**config.mk**
```make
export PLATFORM = asap7
export DESIGN_NAME = acc_io_port_flat
export DESIGN_NICKNAME = d
export VERILOG_FILES = /design/src/rtl/acc_io_port_if.sv /design/src/rtl/acc_io_port.sv /design/src/flat_wrapper.sv
export SDC_FILE = /design/constraint.sdc
export NUM_CORES = 1
export LEC_CHECK = 0
export ABC_CLOCK_PERIOD_IN_PS = 500
export BUFFER_PORTS_ARGS = -buffer_cell BUFx2_ASAP7_75t_R
export CAP_MARGIN = 25
export CORE_MARGIN = 1.2
export CORE_UTILIZATION = 57
export CORNER = WC
export DETAILED_ROUTE_END_ITERATION = 7
export GPL_TIMING_DRIVEN = 0
export HOLD_SLACK_MARGIN = 12.0
export PLACE_DENSITY_LB_ADDON = 0.25
export SLEW_MARGIN = 30
export SYNTH_ARGS = -nofsm -noshare
export SYNTH_HDL_FRONTEND = slang
export SYNTH_SLANG_ARGS = --single-unit
```
**constraint.sdc**
```tcl
# times in ps, capacitances in fF
create_clock -name CLK -period 500 [get_ports CLK]
set_input_delay 25 -clock CLK [delete_from_list [all_inputs] [get_ports CLK]]
set_output_delay 25 -clock CLK [all_outputs]
set_load 10 [all_outputs]
```
**src/rtl/acc_io_port_if.sv**
```systemverilog
// acc_io_port_if
//   Bundles the handshake and data signals of the accumulator machine's
//   memory-mapped I/O port. The slave modport is the port itself; the
//   master modport is whatever drives it (external producer/sink plus the
//   CPU control and memory stage).
//
//   Input side  : ExtInData/ExtInValid/ExtInReady (external producer),
//                 IORead/IOIn/IOInAvail/InCount   (CPU consumer)
//   Output side : IOOut/IOWrite                   (CPU producer),
//                 ExtOutData/ExtOutValid/ExtOutReady (external sink)
//   Status      : Overrun/Underrun sticky flags, ClearErr clears both
interface acc_io_port_if #(
  parameter int DATA_WIDTH = 16,
  parameter int DEPTH_LOG2 = 2
);
  logic [DATA_WIDTH-1:0] ExtInData;
  logic                  ExtInValid;
  logic                  ExtInReady;
  logic                  IORead;
  logic [DATA_WIDTH-1:0] IOIn;
  logic                  IOInAvail;
  logic [DEPTH_LOG2:0]   InCount;
  logic [DATA_WIDTH-1:0] IOOut;
  logic                  IOWrite;
  logic [DATA_WIDTH-1:0] ExtOutData;
  logic                  ExtOutValid;
  logic                  ExtOutReady;
  logic                  Overrun;
  logic                  Underrun;
  logic                  ClearErr;

  // The I/O port block itself.
  modport slave (
    input  ExtInData, ExtInValid, IORead, IOOut, IOWrite, ExtOutReady, ClearErr,
    output ExtInReady, IOIn, IOInAvail, InCount, ExtOutData, ExtOutValid,
           Overrun, Underrun
  );

  // Everything surrounding the port: external world, control and memory stage.
  modport master (
    output ExtInData, ExtInValid, IORead, IOOut, IOWrite, ExtOutReady, ClearErr,
    input  ExtInReady, IOIn, IOInAvail, InCount, ExtOutData, ExtOutValid,
           Overrun, Underrun
  );
endinterface

```
**src/rtl/acc_io_port.sv**
```systemverilog
// acc_io_port
//   Memory-mapped I/O port of the 16-bit accumulator machine.
//   Input side : a small circular FIFO buffers external words; the head word
//                is presented combinationally on IOIn (zero when empty) and
//                popped by a one-cycle IORead pulse from control.
//   Output side: a two-state IDLE/HOLD register captures IOOut on IOWrite and
//                offers it to the external sink with a ready/valid handshake.
//   Errors     : Overrun (IOWrite dropped while HOLD is blocked) and Underrun
//                (IORead with FIFO empty) are sticky until ClearErr.
//
// Ports
//   CLK   : single rising-edge clock
//   Reset : asynchronous, active-low; clears pointers, count, output
//           register, FSM and flags
//   bus   : acc_io_port_if slave modport carrying all data/handshake signals
module acc_io_port #(
  parameter int DATA_WIDTH = 16,
  parameter int DEPTH_LOG2 = 2
) (
  input logic           CLK,
  input logic           Reset,
  acc_io_port_if.slave  bus
);

  localparam int DEPTH = 1 << DEPTH_LOG2;

  typedef logic [DEPTH_LOG2-1:0] ptr_t;
  typedef logic [DEPTH_LOG2:0]   count_t;

  localparam ptr_t   PTR_ONE    = ptr_t'(1);
  localparam count_t COUNT_ONE  = count_t'(1);
  localparam count_t COUNT_FULL = count_t'(DEPTH);

  typedef enum logic {
    OUT_IDLE = 1'b0,
    OUT_HOLD = 1'b1
  } out_state_t;

  // ------------------------------------------------------------------
  // Input FIFO state
  // ------------------------------------------------------------------
  logic [DATA_WIDTH-1:0] mem [DEPTH];
  ptr_t                  wr_ptr_q;
  ptr_t                  rd_ptr_q;
  count_t                count_q;

  logic fifo_full;
  logic fifo_empty;
  logic push;
  logic pop;
  logic underrun_evt;

  assign fifo_full  = (count_q == COUNT_FULL);
  assign fifo_empty = (count_q == '0);

  // A pop frees a slot only after the edge, so a full FIFO refuses the
  // producer even when a pop happens in the same cycle.
  assign push         = bus.ExtInValid & ~fifo_full;
  assign pop          = bus.IORead & ~fifo_empty;
  assign underrun_evt = bus.IORead & fifo_empty;

  // Pointers and occupancy. Simultaneous push and pop leave the count alone.
  always_ff @(posedge CLK or negedge Reset) begin
    if (!Reset) begin
      wr_ptr_q <= '0;
      rd_ptr_q <= '0;
      count_q  <= '0;
    end else begin
      if (push) begin
        wr_ptr_q <= wr_ptr_q + PTR_ONE;
      end
      if (pop) begin
        rd_ptr_q <= rd_ptr_q + PTR_ONE;
      end
      if (push && !pop) begin
        count_q <= count_q + COUNT_ONE;
      end else if (pop && !push) begin
        count_q <= count_q - COUNT_ONE;
      end
    end
  end

  // Storage needs no reset: stale words are never visible because IOIn is
  // gated while the FIFO is empty and the pointers restart at zero.
  always_ff @(posedge CLK) begin
    if (Reset && push) begin
      mem[wr_ptr_q] <= bus.ExtInData;
    end
  end

  assign bus.ExtInReady = ~fifo_full;
  assign bus.IOInAvail  = ~fifo_empty;
  assign bus.IOIn       = fifo_empty ? '0 : mem[rd_ptr_q];
  assign bus.InCount    = count_q;

  // ------------------------------------------------------------------
  // Output handoff register
  // ------------------------------------------------------------------
  out_state_t            out_state_q;
  out_state_t            out_state_d;
  logic                  out_load;
  logic                  overrun_evt;
  logic [DATA_WIDTH-1:0] out_data_q;

  // IDLE accepts any IOWrite. HOLD accepts a new word only when the sink
  // takes the current one on the same edge; otherwise the write is dropped
  // and reported as an overrun.
  always_comb begin
    out_state_d = out_state_q;
    out_load    = 1'b0;
    overrun_evt = 1'b0;
    case (out_state_q)
      OUT_IDLE: begin
        if (bus.IOWrite) begin
          out_load    = 1'b1;
          out_state_d = OUT_HOLD;
        end
      end
      OUT_HOLD: begin
        if (bus.ExtOutReady) begin
          if (bus.IOWrite) begin
            out_load    = 1'b1;
            out_state_d = OUT_HOLD;
          end else begin
            out_state_d = OUT_IDLE;
          end
        end else if (bus.IOWrite) begin
          overrun_evt = 1'b1;
        end
      end
      default: begin
        out_state_d = OUT_IDLE;
      end
    endcase
  end

  always_ff @(posedge CLK or negedge Reset) begin
    if (!Reset) begin
      out_state_q <= OUT_IDLE;
      out_data_q  <= '0;
    end else begin
      out_state_q <= out_state_d;
      if (out_load) begin
        out_data_q <= bus.IOOut;
      end
    end
  end

  assign bus.ExtOutData  = out_data_q;
  assign bus.ExtOutValid = (out_state_q == OUT_HOLD);

  // ------------------------------------------------------------------
  // Sticky error flags: a fresh event in the ClearErr cycle wins.
  // ------------------------------------------------------------------
  logic overrun_q;
  logic underrun_q;
  logic overrun_d;
  logic underrun_d;

  always_comb begin
    overrun_d  = overrun_q;
    underrun_d = underrun_q;
    if (bus.ClearErr) begin
      overrun_d  = 1'b0;
      underrun_d = 1'b0;
    end
    if (overrun_evt) begin
      overrun_d = 1'b1;
    end
    if (underrun_evt) begin
      underrun_d = 1'b1;
    end
  end

  always_ff @(posedge CLK or negedge Reset) begin
    if (!Reset) begin
      overrun_q  <= 1'b0;
      underrun_q <= 1'b0;
    end else begin
      overrun_q  <= overrun_d;
      underrun_q <= underrun_d;
    end
  end

  assign bus.Overrun  = overrun_q;
  assign bus.Underrun = underrun_q;

endmodule

```
**src/flat_wrapper.sv**
```systemverilog
// flat-port wrapper written by rule: the top's interface ports become plain ports
module acc_io_port_flat 
#(
  parameter int DATA_WIDTH = 16,
  parameter int DEPTH_LOG2 = 2
)
  (CLK, Reset, bus_ExtInData, bus_ExtInValid, bus_IORead, bus_IOOut, bus_IOWrite, bus_ExtOutReady, bus_ClearErr, bus_ExtInReady, bus_IOIn, bus_IOInAvail, bus_InCount, bus_ExtOutData, bus_ExtOutValid, bus_Overrun, bus_Underrun);
  acc_io_port_if #(.DATA_WIDTH(DATA_WIDTH), .DEPTH_LOG2(DEPTH_LOG2)) bus_i ();
  input logic CLK;
  input logic Reset;
  input wire logic [$bits(bus_i.ExtInData)-1:0] bus_ExtInData;
  input wire logic [$bits(bus_i.ExtInValid)-1:0] bus_ExtInValid;
  input wire logic [$bits(bus_i.IORead)-1:0] bus_IORead;
  input wire logic [$bits(bus_i.IOOut)-1:0] bus_IOOut;
  input wire logic [$bits(bus_i.IOWrite)-1:0] bus_IOWrite;
  input wire logic [$bits(bus_i.ExtOutReady)-1:0] bus_ExtOutReady;
  input wire logic [$bits(bus_i.ClearErr)-1:0] bus_ClearErr;
  output wire logic [$bits(bus_i.ExtInReady)-1:0] bus_ExtInReady;
  output wire logic [$bits(bus_i.IOIn)-1:0] bus_IOIn;
  output wire logic [$bits(bus_i.IOInAvail)-1:0] bus_IOInAvail;
  output wire logic [$bits(bus_i.InCount)-1:0] bus_InCount;
  output wire logic [$bits(bus_i.ExtOutData)-1:0] bus_ExtOutData;
  output wire logic [$bits(bus_i.ExtOutValid)-1:0] bus_ExtOutValid;
  output wire logic [$bits(bus_i.Overrun)-1:0] bus_Overrun;
  output wire logic [$bits(bus_i.Underrun)-1:0] bus_Underrun;
  assign bus_i.ExtInData = bus_ExtInData;
  assign bus_i.ExtInValid = bus_ExtInValid;
  assign bus_i.IORead = bus_IORead;
  assign bus_i.IOOut = bus_IOOut;
  assign bus_i.IOWrite = bus_IOWrite;
  assign bus_i.ExtOutReady = bus_ExtOutReady;
  assign bus_i.ClearErr = bus_ClearErr;
  assign bus_ExtInReady = bus_i.ExtInReady;
  assign bus_IOIn = bus_i.IOIn;
  assign bus_IOInAvail = bus_i.IOInAvail;
  assign bus_InCount = bus_i.InCount;
  assign bus_ExtOutData = bus_i.ExtOutData;
  assign bus_ExtOutValid = bus_i.ExtOutValid;
  assign bus_Overrun = bus_i.Overrun;
  assign bus_Underrun = bus_i.Underrun;
  acc_io_port #(.DATA_WIDTH(DATA_WIDTH), .DEPTH_LOG2(DEPTH_LOG2)) u_core (.CLK(CLK), .Reset(Reset), .bus(bus_i));
endmodule
```
==> results_dict.tcl, run 1 <==
set metrics [dict create \
    clock.fmax_mhz 2070 \
    wl_m3_um 825 \
    hp-class "in2async" \
    io_buffers 76 \
    r2r_slack_ps 106 \
    drt_iter0_drc 130 \
    cp-end-kind "primary output" \
    start_util 0.587 \
    cts_root_buf "BUFx2" \
    clock_power_share 0.090 \
    routed_wl_mm 1.59 \
    crit_end "bus_IOIn[8]" \
    drt.antenna.violating_nets 0 \
    clock-sinks 90 \
    power.share.switching 0.421 \
    layout_commonest_cell "BUFx2" \
    htree_levels 3 \
    synth.avg_cell_area_um2 0.133 \
    die_y_um 12.9 \
    synthFlopType "DFFHQNx1" \
    fill_cells 476 \
    synth_cells 472 \
    p_total_mw 1.02 \
    p_per_area_mw_per_mm2 12100 \
    p_seq_frac 0.322 \
    ys_types 29 \
    timing_hold_violations_final 0 \
    die_width_um 12.9 \
    io_pins 79 \
    worstPathMaxFanout 10 \
    place_ws_ps 69.9 \
    drc 0 \
    ctsLongestPathBuffers 2 \
    crit_arrival_ps 458 \
    crit_start "u_core.rd_ptr_q[1]" \
    wl_m4_um 208 \
    vias 5413 \
    synthesis.area_um2 62.8 \
    drive_gt1_frac 0.531 \
    ff2ff_path_depth 5 \
    stdcell_area_um2 84.3 \
    synthToLayoutAreaGrowth_pct 34.4 \
    p_leak_nw 947 \
    criticalPathCategory "reg2out" \
    r2r-start "u_core.wr_ptr_q[1]" \
    path_clk_slew_ps 65 \
    p_sw_uw 429 \
    crit_path_start_kind "flip-flop" \
    nets 768 \
    yosysSeqAreaShare 0.454 \
    dieArea_um2 166 \
    synth-seq-cells 90 \
    m2_length_um 504 \
    final_max_slew_viol_count 0 \
    comb_power_share 0.587 \
    cts_tree "built" \
    gp_congestion 0.571 \
    overflow 0 \
    setup_violations 0 \
    num_rows 38 \
    dp.cells 649 \
    dpl_cell_area_um2 71.6 \
    grt_pass1_wl_mm 2.42 \
    reg2reg_to "u_core.mem[1][9]" \
    period_minus_slack_ps 483 \
    p_int_uw 588 \
    clkLatencyLatePin_ps 103 \
    holdWs_ps 13.6 \
    synthArstFlopShare 0.289 \
    cap_violations 0 \
    viasPerCell 6.68 \
    grt_max_degree 27 \
    layout_common_cells "BUFx2 (232), DFFHQNx1 (64), INVx1 (59), NAND2x1 (52), AO21x1 (37)" \
    coreArea_um2 107 \
    yosys_warnings 1 \
    max_slew_margin 0.442 \
    insertedDiodeCount 0 \
    cts_inserted_buffers 9 \
    peakVddDrop_uv 6990 \
    stdcell_count 810 \
    fin_setup_tns_ps 0 \
    worst_slew_pin_slew_ps 179 \
    skew_ps 8.26 \
    drt_pass1_iterations 4 \
    cp.required_ps 475 \
    dp_hpwl_um 935 \
    layout_setup_ws_ps 17.2 \
    grt_pass1_vias 5190 \
    fin_crit_sh 0.966 \
    routedWlPerCell_um 1.97 \
    grt_usage 0.113 \
    outcome "finished, final reports clean" \
    utilization 0.789 \
]
-- area by class of cell --
class,count,area [um2],share of cell area
Multi-Input combinational cell,283,28.0,0.332
Inverter,61,2.71,0.0322
Tap cell,76,2.22,0.0263
Tie cell,26,1.14,0.0135
Timing Repair Buffer,222,16.4,0.194
Buffer,36,3.83,0.0455
Sequential cell,90,28.5,0.338
Clock inverter,3,0.233,0.00277
Clock buffer,13,1.30,0.0154
-- power by group through the flow --
| stage | clock network, mW | registers, mW | logic, mW |
|---|---|---|---|
| 2_1_floorplan | 0 | 0.332 | 0.451 |
| 3_3_place_gp | 0 | 0.336 | 0.530 |
| 3_5_place_dp | 0 | 0.337 | 0.534 |
| 4_1_cts | 0.0916 | 0.327 | 0.585 |
| 5_1_grt | 0.0968 | 0.332 | 0.617 |
| 6_report | 0.0920 | 0.328 | 0.598 |
-- how the worst min path moves through the flow --
stage | startpoint | end | slack, ps | cells past startpoint
3_5_place_dp | bus_ClearErr | u_core.bus.Underrun | 44 | 2
6_report | Reset | u_core.wr_ptr_q[0] | 14 | 4
2_1_floorplan | Reset | u_core.bus.ExtOutData[0] | -3 | 0
4_1_cts | bus_ExtInValid | u_core.wr_ptr_q[0] | 12 | 4
3_3_place_gp | bus_ClearErr | u_core.bus.Underrun | 43 | 2
5_1_grt | bus_IOOut[11] | u_core.bus.ExtOutData[11] | 12 | 5
-- synth_stat cells (16+ instances only) --
cell type	number	area, um2
AOI21x1	16	1.87
DFFASRHQNx1	26	9.86
AND3x1	35	3.06
NAND2x1	52	4.55
AO21x1	37	3.24
INVx1	60	2.62
DFFHQNx1	64	18.7
BUFx2	19	1.39
AO21x2	30	3.06
OA21x2	35	3.57
OA211x2	35	4.08
NOR2x1	19	1.66
-- flip-flops by register name (all words and copies together), names as in the netlist --
name and flops:
u_core.bus.ExtOutValid 1, u_core.bus.Underrun 1, u_core.wr_ptr_q 2, u_core.rd_ptr_q 2
u_core.bus.ExtOutData 16, u_core.bus.Overrun 1, u_core.bus.InCount 3, u_core.mem 64
-- what timing repair did --
action / in CTS / in global routing
hold buffers: 130 / 13
gates resized for setup: 16 / 13
endpoints found under the setup margin: 17 / 16
setup buffers: 3 / 0
endpoints found under the hold margin: 115 / 13
-- cell families (layout without fill, tap and decap cells) --
family                 count (synthesis)  count (layout)  synth area share
AO/OA/AOI/OAI                        157             157             0.260
AND/OR/NAND/NOR                      122             122             0.174
flip-flops                            90              90             0.454
XOR/XNOR                               4               4            0.0102
buffers and inverters                 98             335             0.100
other                                  1              26          0.000697
-- routing by layer --
metal  up-vias  global-route usage  share of wire
M7           -                   0              0
M5           0              0.0343          0.035
M3         457               0.239           0.52
M2        2839               0.249           0.32
M6           0                   0              0
M1        2046                   -              -
M4          71              0.0278           0.13
-- worst max-delay path, cell delays in order, from the launching register on --
cell	delay, ps
DFFASRHQNx1	112
BUFx6f	45
BUFx2	54
OA211x2	58
OA21x2	39
BUFx3	45
No activity file was read; power rests on OpenSTA's default activity.
==> inputs of run 2 (changes only) <==
--- a/config.mk
+++ b/config.mk
@@ -14,7 +14,7 @@
 export DETAILED_ROUTE_END_ITERATION = 7
 export GPL_TIMING_DRIVEN = 0
 export HOLD_SLACK_MARGIN = 12.0
-export PLACE_DENSITY_LB_ADDON = 0.25
+export PLACE_DENSITY = 0.91
 export SLEW_MARGIN = 30
 export SYNTH_ARGS = -nofsm -noshare
 export SYNTH_HDL_FRONTEND = slang
==> run 2 against run 1 <==
Total power grew 2.6%. Combinational power grew 3.7%. Die area is the same. Hold slack gained 4.6 ps. Setup slack lost 7.1 ps. Final cell count grew 0.12%. Fmax shrank 1.4%. Wire length grew 14%. Clock skew grew 8.6 ps. Critical path type unchanged.
==> results_dict.tcl, run 2 (synthesis results as in run 1) <==
set metrics [dict create \
    nets 769 \
    largest_register_ffs 64 \
    max_slew_margin 0.413 \
    m2_length_um 524 \
    cp-end-kind "primary output" \
    cts_tree "built" \
    die_y_um 12.9 \
    grt_usage 0.122 \
    worst_slew_pin_slew_ps 188 \
    worstPathMaxFanout 10 \
    cp.required_ps 475 \
    place_ws_ps 66.6 \
    cts_inserted_buffers 9 \
    cap_violations 0 \
    crit_path_start_kind "flip-flop" \
    vias 5707 \
    routedWlPerCell_um 2.24 \
    seqCellArea_um2 28.5 \
    clkLatencyLatePin_ps 108 \
    ctsLongestPathBuffers 2 \
    insertedDiodeCount 0 \
    drc 0 \
    start_util 0.587 \
    layout_setup_ws_ps 10.1 \
    fin_crit_sh 0.980 \
    coreArea_um2 107 \
    wl_m3_um 969 \
    routed_wl_mm 1.82 \
    holdWs_ps 18.2 \
    overflow 0 \
    htree_levels 3 \
    dp_hpwl_um 954 \
    gp_congestion 0.564 \
    viasPerCell 7.04 \
    timing_hold_violations_final 0 \
    drt_pass1_iterations 4 \
    path_clk_slew_ps 81 \
    final_max_slew_viol_count 0 \
    routed.top_layer "M7" \
    setup_violations 0 \
    largest_register "u_core.mem" \
    drt.antenna.violating_nets 0 \
    drive_gt1_frac 0.532 \
    peakVddDrop_uv 7690 \
    skew_ps 16.8 \
    outcome "finished, final reports clean" \
    grt_pass1_wl_mm 2.59 \
    cts_root_buf "BUFx2" \
    io_buffers 76 \
    wl_m4_um 239 \
    fill_cells 388 \
    dp.cells 649 \
    crit_arrival_ps 465 \
    utilization 0.792 \
    period_minus_slack_ps 490 \
    grt_pass1_vias 5291 \
    synthToLayoutAreaGrowth_pct 35.0 \
    drt_iter0_drc 169 \
    clock-sinks 90 \
    hp-class "in2reg" \
    stdcell_count 811 \
    layout_common_cells "BUFx2 (231), DFFHQNx1 (64), INVx1 (59), NAND2x1 (52), AO21x1 (37)" \
    grt_max_degree 27 \
    num_rows 38 \
    layout_commonest_cell "BUFx2" \
    dieArea_um2 166 \
    clock.fmax_mhz 2040 \
    p_per_area_mw_per_mm2 12300 \
    p_leak_nw 957 \
    io_pins 79 \
    multi_input_area_um2 28.0 \
    criticalPathCategory "reg2out" \
    die_width_um 12.9 \
]
## run 2: cell type report
class	instances	area share
Multi-Input combinational cell	283	0.330
Clock inverter	3	0.00293
Timing Repair Buffer	223	0.198
Tap cell	76	0.0262
Clock buffer	13	0.0148
Sequential cell	90	0.337
Tie cell	26	0.0134
Inverter	61	0.0320
Buffer	36	0.0458
## run 2: worst paths after layout
check	slack, ps	from	endpoint	cells after the start
min in group asynchronous	18	Reset	u_core.bus.ExtOutData[1]	4
min reg2reg	96	u_core.mem[3][0]	u_core.mem[3][0]	2
max	10	u_core.rd_ptr_q[0]	bus_IOIn[5]	5
max in group asynchronous	412	Reset	u_core.wr_ptr_q[0]	4
max reg2reg	78	u_core.bus.InCount[1]	u_core.mem[2][10]	7
min	18	bus_IORead	u_core.bus.InCount[1]	5
## run 2: worst max-delay path, stage by stage (launching register included)
cell	delay, ps
DFFASRHQNx1	125
BUFx3	45
BUFx3	40
OA211x2	61
OA21x2	42
BUFx4f	41
## run 2: layer usage
layer,GRT usage,up-vias
M6,0,2
M5,0.0353,7
M7,0,-
M4,0.0263,98
M1,-,2048
M2,0.255,2968
M3,0.273,584
## run 2: power by group
| group | switching (mW) | internal [mW] | leakage, nW | total (mW) |
|---|---|---|---|---|
| sequential | 0.0461 | 0.285 | 258 | 0.331 |
| clock | 0.0586 | 0.0344 | 23.7 | 0.0930 |
| combinational | 0.342 | 0.277 | 675 | 0.620 |
## run 2: repair_timing
action	in CTS	in global routing
pin swaps	0	1
gates resized for setup	15	27
hold endpoints to repair	115	12
setup buffers	3	3
endpoints found under the setup margin	17	17
hold buffers	129	12
## run 2: per-stage QoR
step	TNS (ps)	area [um2]	total power, mW
final	0	84.7	1.04
after global routing	-2.96	84.7	1.07
after CTS	0	83.0	1.00
after detailed placement	0	71.6	0.872
after global placement	0	71.6	0.864
after floorplan	0	63.8	0.783
